`src/rtl/corr_hist_addr_gen.sv`:
```
// Time-correlation histogram address generator: classifies start/stop events,
// maps the interval to a bin around CENTER, and queues addresses in a FIFO.
module corr_hist_addr_gen #(
  parameter int CH_W   = 2,
  parameter int INT_W  = 7,
  parameter int ADDR_W = 8,
  parameter int CENTER = 128,
  parameter int DEPTH  = 4,
  parameter int CNT_W  = 16
) (
  input  logic              clk,
  input  logic              rst,
  input  logic              en,
  input  logic [CH_W-1:0]   ch_a,
  input  logic [CH_W-1:0]   ch_b,
  input  logic [CH_W-1:0]   coinc_start,
  input  logic [CH_W-1:0]   coinc_end,
  input  logic [CH_W-1:0]   start_ch,
  input  logic [CH_W-1:0]   end_ch,
  input  logic [INT_W-1:0]  interval,
  input  logic              data_arrived,
  output logic [ADDR_W-1:0] addr,
  output logic              addr_valid,
  input  logic              addr_ready,
  output logic [CNT_W-1:0]  evt_cnt,
  output logic [CNT_W-1:0]  drop_cnt,
  input  logic              clr_cnt
);

  localparam int SW = ADDR_W + 1;
  localparam int PW = $clog2(DEPTH);
  localparam logic [SW-1:0]    CEN     = SW'(CENTER);
  localparam logic [CNT_W-1:0] CNT_MAX = '1;
  localparam logic [PW:0]      FULL    = (PW+1)'(DEPTH);

  logic              da_q;
  logic              evt;
  logic [SW-1:0]     ival;
  logic              cls_valid;
  logic              cls_drop;
  logic [SW-1:0]     cls_res;

  logic              s1_push;
  logic              s1_drop;
  logic [ADDR_W-1:0] s1_addr;

  logic [ADDR_W-1:0] mem [DEPTH];
  logic [PW-1:0]     wr_ptr;
  logic [PW-1:0]     rd_ptr;
  logic [PW:0]       count;
  logic              full;
  logic              pop;
  logic              push;
  logic              full_drop;

  assign evt  = data_arrived & en & ~da_q;
  assign ival = SW'(interval);

  // Both operands are below 2**ADDR_W, so the extra result bit is set exactly
  // when the sum overflows the address range or the difference goes negative.
  always_comb begin
    cls_valid = 1'b0;
    cls_drop  = 1'b0;
    cls_res   = '0;
    if (start_ch == coinc_start && end_ch == coinc_end && interval == '0) begin
      cls_valid = 1'b1;
      cls_res   = CEN;
    end else if (start_ch == ch_a && end_ch == ch_b) begin
      cls_res   = CEN + ival;
      cls_drop  = cls_res[ADDR_W];
      cls_valid = ~cls_res[ADDR_W];
    end else if (start_ch == ch_b && end_ch == ch_a) begin
      cls_res   = CEN - ival;
      cls_drop  = cls_res[ADDR_W];
      cls_valid = ~cls_res[ADDR_W];
    end
  end

  always_ff @(posedge clk) begin
    if (rst) begin
      da_q    <= 1'b1;
      s1_push <= 1'b0;
      s1_drop <= 1'b0;
      s1_addr <= '0;
    end else begin
      da_q    <= data_arrived;
      s1_push <= evt & cls_valid;
      s1_drop <= evt & cls_drop;
      s1_addr <= cls_res[ADDR_W-1:0];
    end
  end

  assign addr_valid = (count != '0);
  assign addr       = mem[rd_ptr];
  assign full       = (count == FULL);
  assign pop        = addr_valid & addr_ready;
  assign push       = s1_push & (~full | pop);
  assign full_drop  = s1_push & full & ~pop;

  always_ff @(posedge clk) begin
    if (rst) begin
      wr_ptr <= '0;
      rd_ptr <= '0;
      count  <= '0;
      for (int unsigned i = 0; i < DEPTH; i++) mem[i] <= '0;
    end else begin
      if (push) begin
        mem[wr_ptr] <= s1_addr;
        wr_ptr      <= wr_ptr + PW'(1);
      end
      if (pop) rd_ptr <= rd_ptr + PW'(1);
      if (push && !pop)      count <= count + (PW+1)'(1);
      else if (pop && !push) count <= count - (PW+1)'(1);
    end
  end

  always_ff @(posedge clk) begin
    if (rst || clr_cnt) begin
      evt_cnt  <= '0;
      drop_cnt <= '0;
    end else begin
      if (push && evt_cnt != CNT_MAX) evt_cnt <= evt_cnt + CNT_W'(1);
      if ((s1_drop || full_drop) && drop_cnt != CNT_MAX) drop_cnt <= drop_cnt + CNT_W'(1);
    end
  end

endmodule

```
`config.mk`:
```
export PLATFORM = ihp-sg13g2
export DESIGN_NAME = corr_hist_addr_gen
export DESIGN_NICKNAME = d
export VERILOG_FILES = /design/src/rtl/corr_hist_addr_gen.sv
export SDC_FILE = /design/constraint.sdc
export NUM_CORES = 1
export LEC_CHECK = 0
export BUFFER_PORTS_ARGS = -buffer_cell sg13g2_buf_2
export CAP_MARGIN = 20
export CORE_AREA = 22 22 151 154
export DETAILED_ROUTE_END_ITERATION = 10
export DIE_AREA = 0 0 173 176
export GPL_TIMING_DRIVEN = 0
export PLACE_DENSITY = 0.71
export SLEW_MARGIN = 20
export SYNTH_ARGS = -nofsm -noshare
export SYNTH_HDL_FRONTEND = slang
export SYNTH_SLANG_ARGS = --single-unit
```
`constraint.sdc`:
```
create_clock -name clk -period 1.8 [get_ports clk]
set_clock_uncertainty 0.1 [all_clocks]
set_input_delay 0.36 -clock clk [delete_from_list [all_inputs] [get_ports clk]]
set_output_delay 0.36 -clock clk [all_outputs]
set_load 0.05 [all_outputs]
```
Word-level counts from Yosys, hierarchy flattened
Memory sizes are Yosys's and may differ from the RTL's. A register that Yosys moved wholly into a read port is not among the register bits.
Cells that the tools add are included.
Cells by class
  bitwise operators: 14
  add/subtract/negate cells: 8
  reductions and logical operators: 17
  muxes and demuxes: 21
  equality and inequality tests: 9
Operator list (number)
  adder 16 x 1 -> 16 bit, second input constant: 2
  two-way mux 8 bit: 4
  inequality test 16 bit, second input constant: 2
  == test 2 bit: 6
  two-way mux 1 bit: 12
  adder 8 x 7 -> 9 bit, first input constant: 1
  subtractor 8 x 7 -> 9 bit, first input constant: 1
  AND 1 bit: 8
  logical AND 1 bit: 8
  OR reduction 8 bit: 1
  zero test 7 bit: 1
  two-way mux 2 bit: 3
  two-way mux 3 bit: 2
  NOT 1 bit: 5
  adder 2 x 1 -> 2 bit, second input constant: 2
  adder 3 x 1 -> 3 bit, second input constant: 1
  == test 3 bit, second input constant: 1
  nonzero test 3 bit: 1
  subtractor 3 x 1 -> 3 bit, second input constant: 1
  zero test 1 bit: 2
  logical OR 1 bit: 2
  nonzero test 2 bit: 1
  OR reduction 2 bit: 1
  OR 1 bit: 1
Storage, ports and cells
  logic and storage cells: 80
  memory bits (writable): 32
  input port bits: 25
  bits in registers: 50
  output and inout bits: 41
  memories kept: 1
Memory list
  mem: words 4, width 8, rd ports 1, clocked after memory_dff 1, write ports 4, line 47  | logic [ADDR_W-1:0] mem [DEPTH];

Logic depth before layout (Yosys ltp)
Gate-level depths: netlist (run 1).
  word-level depth: 9
  gate-level depth with buffers: 8
  mapped depth without buffers: 5

Worst setup path before layout (run 1)
Ideal clock, no wire load.
  path type: reg2reg
  start: register drop_cnt[11]
  end: register drop_cnt[2]
  data required time: 1.582 ns
  buffers on the path: 1
  clock period less this slack: 1.428 ns
  cell stages (with the launch flop): 7
  library setup time: 0.118 ns
  path slack: 0.372 ns
  arrival time: 1.210 ns
  cell sequence: dfrbpq_1 nand3_1 nor4_2 a21o_1 buf_8 nor3_2 mux2_1
Between the ends
  cells in the longest elaborated chain, start to end: 2
RTL lines
  start, declared: line 26  | output logic [CNT_W-1:0] drop_cnt,
  start signal, assigned: line 123  | if ((s1_drop || full_drop) && drop_cnt != CNT_MAX) drop_cnt <= drop_cnt + CNT_W'(1);
  inequality test 16 bit: line 123
  logical AND 1 bit: line 123
Every way passes these cells.
A chain may end at the register's enable or synchronous reset.

==> flow_metrics.env, run 1 <==
export IMPL_tightestPinTransition_ns=0.300
export IMPL_clk_pin_slew_ns=0.03
export IMPL_cts_made_buffers=17
export IMPL_outcome="finished with violations"
export IMPL_hold_violations=0
export IMPL_grt_util_all_layers=0.0678
export IMPL_area_growth_pct=21.7
export IMPL_ios=66
export IMPL_cts_root_buf="buf_4"
export IMPL_synth_ff_type="dfrbpq_1"
export IMPL_detail_route_antenna_nets=0
export IMPL_dp_hpwl_microns=11300
export IMPL_grt_first_pass_wirelength_microns=23600
export IMPL_synth_commonest_cells="dfrbpq_1, nor2_1, nand2_1, nor2b_1"
export IMPL_grt_pass1_vias=3752
export IMPL_yosys_area_top_type="dfrbpq_1"
export IMPL_num_fill_cells=889
export IMPL_worstSetupPathType="flop to flop"
export IMPL_gp_congestion=0.517
export IMPL_die_area_sq_mm=0.0304
export IMPL_routed_wl_microns=14400
export IMPL_syn_cell_area_sq_mm=0.00810
export IMPL_wire_per_inst_microns=22.3
export IMPL_leakagePower_uw=0.464
export IMPL_vdd_ir_drop_max_uv=6580
export IMPL_multiInputGateArea_sq_mm=0.00361
export IMPL_drt_first_pass_iters=4
export IMPL_finalSetupViolations=0
export IMPL_drive_gt1_frac=0.164
export IMPL_drv_cap=0
export IMPL_vias=3527
export IMPL_ys_top_cells_by_area="dfrbpq_1, xnor2_1, mux2_1, mux4_1, nor2_1"
export IMPL_rsz0062_at_grt="no"
export IMPL_arrival_ns=1.77
export IMPL_drt_iter0_drc=134
export IMPL_holdWs_ns=0.0875
export IMPL_min_period_ns=1.66
export IMPL_numPortBuffers=63
export IMPL_crit_fanout=8
export IMPL_metal3_length_microns=6280
export IMPL_grt_ovfl_total=0
export IMPL_yosys_cell_types_count=37
export IMPL_r2r_cells=11
export IMPL_r2r_end="mem[0][5]"
export IMPL_seq_area_sq_mm=0.00407
export IMPL_drv_fanout=1
export IMPL_min_to="s1_push"
export IMPL_clock_path_buffers=2
export IMPL_end_kind="flop"
export IMPL_cts_htree_levels=4
export IMPL_r2r_start="count[1]"
export IMPL_hold_path_class="primary input to flop"
export IMPL_drv_slew=0
export IMPL_wl_metal4_microns=300
export IMPL_initial_core_util=0.490
export IMPL_hold_path_cell_count=3
export IMPL_nNetsFinal=661
export IMPL_synth_top_area_frac=0.502
export IMPL_cts_hold_buf=0
export IMPL_max_freq_mhz=604
export IMPL_grt_max_degree=17
export IMPL_route_layer_metal2_wl_microns=7840
export IMPL_ys_warn_count=1
export IMPL_die_w_microns=173
export IMPL_yosys_register_bits=83
export IMPL_finalCritPeriodShare=0.920
export IMPL_clock_sinks=83
export IMPL_hp_start="en"
export IMPL_clock_latency_ns=0.34
export IMPL_core_region_area_sq_mm=0.0165
export IMPL_maxSlewHeadroom=0.880
export IMPL_total_power_uw=3810
export IMPL_syn_inst=455
export IMPL_power_density_mw_per_mm2=386
export IMPL_violations="fanout limit"
export IMPL_place_ws_ns=-0.115
export IMPL_drc=0
export IMPL_seq_area_frac_synth=0.502
export IMPL_yosysMostFrequentCell="dfrbpq_1"
export IMPL_rows=34
export IMPL_antenna_found_initial=0
export IMPL_via_per_inst=5.45
export IMPL_required_ns=1.91
export IMPL_die_h_microns=176
export IMPL_num_tap_cells=0
export IMPL_diodes=0
export IMPL_setup_ws_ns=0.144
export IMPL_syn_mean_instance_area_sq_um=17.8
export IMPL_cts_tree="built"
export IMPL_r2r_setup_slack_ns=0.14
export IMPL_start_kind="flop"
==> state kept, by name, indices dropped and copies added (netlist names), named ones only <==
| signal | flops |
|---|---|
| mem | 32 |
| drop_cnt | 16 |
| evt_cnt | 16 |
| s1_addr | 8 |
| count | 3 |
| rd_ptr | 2 |
| wr_ptr | 2 |
| da_q | 1 |
| s1_push | 1 |
==> worst max-delay path: stages (launching register included) <==
cell      delay [ns]
dfrbpq_1        0.19
buf_8           0.07
buf_1           0.15
nor2_1          0.08
a21o_1          0.15
buf_4           0.09
buf_1           0.15
nor4_2          0.17
buf_2           0.14
buf_2           0.13
nand2_1         0.07
o21ai_1         0.04
==> area by class of cell <==
| cell class | instances | area share |
|---|---|---|
| clock inverter | 13 | 0.00718 |
| multi-input combinational | 323 | 0.366 |
| tie | 83 | 0.0611 |
| inverter | 17 | 0.00938 |
| clock buffer | 17 | 0.0397 |
| buffer | 30 | 0.0329 |
| timing repair buffer | 81 | 0.0714 |
| sequential | 83 | 0.413 |
==> routing by layer <==
metal | share of wire | global-route usage
Metal3 | 0.44 | 0.106
Metal2 | 0.54 | 0.173
Metal4 | 0.021 | 0
Metal5 | 0.00090 | 0
==> worst max-delay path by stage <==
stage | start | to | cells past startpoint
2_1_floorplan | drop_cnt[11] | drop_cnt[2] | 6
3_3_place_gp | rst | flop | 5
3_5_place_dp | rst | rd_ptr[0] | 8
4_1_cts | flop | addr[7] | 2
5_1_grt | count[1] | mem[0][5] | 11
6_report | count[1] | mem[0][5] | 11
==> placed cells by master, fill, tap and decap left out, drive strengths merged, types with 20 or more instances in the layout <==
cell type	Yosys	routed
nor2	38	38
dfrbpq	83	83
a21oi	26	26
xnor2	26	26
tiehi	1	83
mux2	20	20
buf	31	128
o21ai	23	23
nor2b	30	30
inv	17	30
nand2	35	35
==> through the flow <==
step	util	cells	cell area, sq um	setup TNS (ns)
2_1_floorplan	-	537	8700	0
6_report	0.596	647	9860	0
4_1_cts	0.596	647	9860	0
5_1_grt	0.596	647	9860	0
3_5_place_dp	0.568	617	9390	-1.82
3_3_place_gp	0.561	600	9270	0
==> what timing repair did <==
action,in CTS,in global routing
pin swaps,1,1
hold endpoints to repair,0,0
setup buffers,1,0
cloned,0,0
setup endpoints to repair,14,14
resized for setup,0,2
==> kinds of logic after synthesis <==
kind of cell              Yosys count  share of synthesized area
buffers and inverters              48                     0.0524
and+or+nand+nor                   204                      0.236
DFF                                83                      0.502
other                               1                   0.000895
muxes                              28                     0.0824
xor gates and xnor gates           29                     0.0519
AOI/OAI and AO/OA                  62                     0.0750
==> power breakdown <==
group,internal (uW),switching [uW]
Sequential,2500,4.19
Clock,692,489
Combinational,48.4,77.5
Total,3240,571
Power figures use the tool's default switching activity.
==> inputs of run 2 (changes only) <==
--- a/config.mk
+++ b/config.mk
@@ -7,11 +7,10 @@
 export LEC_CHECK = 0
 export BUFFER_PORTS_ARGS = -buffer_cell sg13g2_buf_2
 export CAP_MARGIN = 20
-export CORE_AREA = 22 22 151 154
+export CORE_AREA = 22 22 158 161
 export DETAILED_ROUTE_END_ITERATION = 10
-export DIE_AREA = 0 0 173 176
+export DIE_AREA = 0 0 180 183
 export GPL_TIMING_DRIVEN = 0
-export PLACE_DENSITY = 0.71
 export SLEW_MARGIN = 20
 export SYNTH_ARGS = -nofsm -noshare
 export SYNTH_HDL_FRONTEND = slang
==> flow_metrics.env, run 2 (synthesis gave the netlist of run 1 again) <==
export IMPL_outcome="finished with violations"
export IMPL_violations="fanout limit"
export IMPL_rsz0062_at_grt="no"
export IMPL_drv_fanout=1
export IMPL_diodes=0
export IMPL_vdd_ir_drop_max_uv=4860
export IMPL_start_kind="flop"
export IMPL_tightestPinTransition_ns=0.273
export IMPL_crit_fanout=8
export IMPL_grt_first_pass_wirelength_microns=23200
export IMPL_cts_made_buffers=17
export IMPL_finalSetupViolations=0
export IMPL_hold_path_cell_count=3
export IMPL_cp_num_buf_inv=5
export IMPL_grt_ovfl_total=0
export IMPL_ios=66
export IMPL_grt_pass1_vias=3728
export IMPL_drc=0
export IMPL_grt_max_degree=17
export IMPL_holdWs_ns=0.0946
export IMPL_initial_core_util=0.438
export IMPL_die_w_microns=180
export IMPL_num_fill_cells=1039
export IMPL_drt_iter0_drc=148
export IMPL_cpMaxStageDelayCell="dfrbpq_1"
export IMPL_required_ns=1.91
export IMPL_rows=36
export IMPL_grt_util_all_layers=0.0614
export IMPL_cts_root_buf="buf_4"
export IMPL_core_region_area_sq_mm=0.0185
export IMPL_power_density_mw_per_mm2=386
export IMPL_worstSetupPathType="flop to flop"
export IMPL_cts_htree_levels=4
export IMPL_cts_tree="built"
export IMPL_max_stage_delay_ns=0.19
export IMPL_gp_congestion=0.525
export IMPL_detail_route_antenna_nets=0
export IMPL_drv_slew=0
export IMPL_max_freq_mhz=596
export IMPL_most_common_layout_cells="tiehi, dfrbpq_1, buf_2"
export IMPL_regMostFlops="mem"
export IMPL_r2r_start="count[1]"
export IMPL_area_growth_pct=21.7
export IMPL_hp_start="data_arrived"
export IMPL_total_power_uw=3810
export IMPL_r2r_end="mem[1][3]"
export IMPL_wl_metal4_microns=230
export IMPL_vias=3500
export IMPL_dp_hpwl_microns=11600
export IMPL_min_to="s1_push"
export IMPL_die_h_microns=183
export IMPL_drt_first_pass_iters=4
export IMPL_largest_register_ffs=32
export IMPL_r2r_cells=10
export IMPL_clock_sinks=83
export IMPL_leakagePower_uw=0.581
export IMPL_maxSlewHeadroom=0.891
export IMPL_wire_per_inst_microns=22.7
export IMPL_clock_path_buffers=2
export IMPL_crit_family="buffers and inverters"
export IMPL_numPortBuffers=63
export IMPL_cts_hold_buf=0
export IMPL_clk_pin_slew_ns=0.03
export IMPL_via_per_inst=5.41
export IMPL_arrival_ns=1.79
export IMPL_cp_cell_sequence="buf_8 > buf_1 > nor2_1 > a21oi_1 > buf_2 > buf_1 > nand2_1 > or3_1 > buf_2 > mux2_1"
export IMPL_drive_gt1_frac=0.165
export IMPL_num_tap_cells=0
export IMPL_routed_wl_microns=14700
export IMPL_metal3_length_microns=6590
export IMPL_min_period_ns=1.68
export IMPL_finalCritPeriodShare=0.932
export IMPL_antenna_found_initial=0
export IMPL_end_kind="flop"
export IMPL_drv_cap=0
export IMPL_hold_path_class="primary input to flop"
export IMPL_r2r_setup_slack_ns=0.12
export IMPL_hold_violations=0
export IMPL_route_layer_metal2_wl_microns=7890
export IMPL_nNetsFinal=661
export IMPL_top_regs="mem: 32 flops, drop_cnt: 16 flops, evt_cnt: 16 flops"
export IMPL_final_common_cell="tiehi"
export IMPL_die_area_sq_mm=0.0329
export IMPL_clock_latency_ns=0.33
## run 2: cell count changes in the layout (fill, tap and decap cells not counted)
cell   delta
buf_1     -1
buf_2     +1
## run 2: per-stage QoR
| stage | setup slack [ns] | util | std cells | setup TNS (ns) | cell area, sq um |
|---|---|---|---|---|---|
| global placement | 0.164 | 0.502 | 600 | 0 | 9270 |
| global route | 0.0271 | 0.534 | 647 | 0 | 9860 |
| finish | 0.123 | 0.534 | 647 | 0 | 9860 |
| floorplan | 0.372 | - | 537 | 0 | 8700 |
| detailed placement | -0.140 | 0.508 | 617 | -2.67 | 9390 |
| CTS | 0.00951 | 0.533 | 647 | 0 | 9860 |
## run 2: layer usage
| metal | vias up | track usage | share of wire |
|---|---|---|---|
| Metal2 | 1533 | 0.151 | 0.54 |
| Metal5 | - | 0 | 0 |
| Metal3 | 42 | 0.100 | 0.45 |
| Metal4 | 0 | 0 | 0.016 |
| Metal1 | 1925 | - | - |
## run 2: worst max-delay path by stage
stage          slack (ns)         start           to  cells after the start
5_1_grt              0.03      count[1]    mem[1][3]                     10
3_5_place_dp        -0.14           rst   s1_addr[6]                      8
4_1_cts              0.01      count[1]    mem[0][6]                     11
6_report             0.12      count[1]    mem[1][3]                     10
3_3_place_gp         0.16           rst   s1_addr[7]                      5
2_1_floorplan        0.37  drop_cnt[11]  drop_cnt[2]                      6
## run 2: what timing repair did
item                       CTS  global route
resized for setup            0             3
setup buffers                1             0
setup endpoints to repair   14            11
pin swaps                    1             0
## run 2: worst min-delay path, delay by kind of cell
kind | cells | cell delay (ns)
buffers and inverters | 2 | 0.09
AND/OR/NAND/NOR | 1 | 0.04
## run 2: layout make-up
type | count | area (sq um) | area share
clock buffers | 17 | 392 | 0.0397
clock inverters | 13 | 70.8 | 0.00717
multi-input cells | 323 | 3610 | 0.366
repair buffers | 81 | 706 | 0.0716
tie cells | 83 | 602 | 0.0611
plain buffers | 30 | 325 | 0.0329
flip-flops and latches | 83 | 4070 | 0.412
inverters | 17 | 92.5 | 0.00938
## run 2: power breakdown
group,internal [uW],switching (uW)
logic,48.5,79.4
clock network,691,486
registers,2500,4.40
==> inputs of run 3 (changes only) <==
==> constraint.sdc (replaced) <==
create_clock -name clk -period 1.99 [get_ports clk]
set_clock_uncertainty 0.1 [all_clocks]
set_input_delay 0.398 -clock clk [delete_from_list [all_inputs] [get_ports clk]]
set_output_delay 0.398 -clock clk [all_outputs]
set_load 0.05 [all_outputs]
==> flow_metrics.env, run 3 (synthesis gave the netlist of run 1 again) <==
export IMPL_r2r_cells=11
export IMPL_cpMaxStageDelayCell="buf_1"
export IMPL_numPortBuffers=63
export IMPL_clock_sinks=83
export IMPL_wl_metal4_microns=224
export IMPL_post_cts_setup_buffer_count=0
export IMPL_total_power_uw=3450
export IMPL_tightestPinTransition_ns=0.438
export IMPL_end_kind="output pin"
export IMPL_cp_num_buf_inv=2
export IMPL_cts_htree_levels=4
export IMPL_drv_cap=0
export IMPL_power_density_mw_per_mm2=349
export IMPL_die_w_microns=180
export IMPL_maxSlewHeadroom=0.825
export IMPL_via_per_inst=5.40
export IMPL_metal3_length_microns=6590
export IMPL_top_regs="mem: 32 flops, drop_cnt: 16 flops, evt_cnt: 16 flops"
export IMPL_gp_congestion=0.525
export IMPL_grt_first_pass_wirelength_microns=23200
export IMPL_top_layer="Metal4"
export IMPL_cp_cell_sequence="buf_1 > mux4_1 > buf_2"
export IMPL_num_tap_cells=0
export IMPL_core_region_area_sq_mm=0.0185
export IMPL_grt_max_degree=17
export IMPL_grt_util_all_layers=0.0613
export IMPL_tns_ns=0
export IMPL_hold_path_class="primary input to flop"
export IMPL_largest_register_ffs=32
export IMPL_drv_fanout=1
export IMPL_drive_gt1_frac=0.160
export IMPL_postCtsResizedCells=0
export IMPL_r2r_end="mem[0][6]"
export IMPL_diodes=0
export IMPL_outcome="finished with violations"
export IMPL_start_kind="flop"
export IMPL_wire_per_inst_microns=22.7
export IMPL_hold_path_cell_count=3
export IMPL_regMostFlops="mem"
export IMPL_hp_start="en"
export IMPL_finalSetupViolations=0
export IMPL_dpl_cell_area_sq_mm=0.00939
export IMPL_vias=3498
export IMPL_finalCritPeriodShare=0.926
export IMPL_drt_iter0_drc=150
export IMPL_most_common_layout_cells="dfrbpq_1, tiehi, buf_2"
export IMPL_drc=0
export IMPL_drv_slew=0
export IMPL_area_growth_pct=21.7
export IMPL_die_h_microns=183
export IMPL_ios=66
export IMPL_r2r_setup_slack_ns=0.20
export IMPL_routed_wl_microns=14700
export IMPL_worstSetupPathType="flop to output pin"
export IMPL_arrival_ns=1.35
export IMPL_leakagePower_uw=0.581
export IMPL_rows=36
export IMPL_max_stage_delay_ns=0.35
export IMPL_initial_core_util=0.438
export IMPL_cts_tree="built"
export IMPL_clk_pin_slew_ns=0.03
export IMPL_final_util=0.534
export IMPL_cts_hold_buf=0
export IMPL_max_freq_mhz=543
export IMPL_min_period_ns=1.84
export IMPL_clock_path_buffers=2
export IMPL_rsz0062_at_grt="no"
export IMPL_drt_first_pass_iters=4
export IMPL_r2r_start="count[1]"
export IMPL_cts_made_buffers=17
export IMPL_violations="fanout limit"
export IMPL_dp_hpwl_microns=11600
export IMPL_antenna_found_initial=0
export IMPL_fin_area_sq_mm=0.00986
export IMPL_detail_route_antenna_nets=0
export IMPL_crit_family="buffers and inverters"
export IMPL_cts_root_buf="buf_4"
export IMPL_die_area_sq_mm=0.0329
export IMPL_nNetsFinal=662
export IMPL_min_to="s1_push"
export IMPL_vdd_ir_drop_max_uv=4390
export IMPL_crit_fanout=8
export IMPL_route_layer_metal2_wl_microns=7900
export IMPL_required_ns=1.49
export IMPL_grt_ovfl_total=0
export IMPL_clock_latency_ns=0.33
export IMPL_hold_violations=0
export IMPL_grt_pass1_vias=3724
==> run 3: final cells by class <==
| cell class | count | area [sq um] |
|---|---|---|
| fill | 1037 | 8620 |
| sequential | 83 | 4070 |
| multi-input combinational | 323 | 3610 |
| timing repair buffer | 81 | 702 |
| tie | 83 | 602 |
| clock buffer | 17 | 392 |
| buffer | 31 | 332 |
| inverter | 17 | 92.5 |
| clock inverter | 13 | 70.8 |
==> run 3: worst max path at each step <==
stage	from	endpoint	slack, ns	cells after the start
2_1_floorplan	drop_cnt[11]	drop_cnt[2]	0.56	6
3_3_place_gp	rst	s1_addr[7]	0.32	5
3_5_place_dp	rst	s1_addr[6]	0.01	8
4_1_cts	count[1]	mem[0][6]	0.04	11
5_1_grt	flop	addr[4]	0.06	3
6_report	flop	addr[4]	0.15	3
==> run 3: stage by stage <==
stage	setup slack, ns	cells	hold slack, ns
after floorplan	0.562	537	0.126
after global placement	0.316	600	0.142
after detailed placement	0.0117	617	0.142
after CTS	0.0399	647	0.111
after global routing	0.0646	648	0.111
final	0.147	648	0.135
==> run 3: metal layers <==
layer   GRT usage  vias up
Metal1          -     1929
Metal2      0.151     1532
Metal3      0.100       37
Metal4          0        0
Metal5          0        -
==> run 3: worst register-to-register path, stage by stage (launching register included) <==
cell and delay [ns]:
dfrbpq_1 0.19, buf_8 0.07, buf_1 0.14, nor2_1 0.08, a21o_1 0.15, buf_4 0.09, buf_1 0.16, nor4_2 0.20
buf_2 0.13, buf_1 0.19, nand2_1 0.10, o21ai_1 0.04
==> run 3: power by group <==
group / switching, uW / total [uW] / internal (uW)
clock network: 438 / 1060 / 625
logic: 72.1 / 116 / 43.8
registers: 3.91 / 2270 / 2260
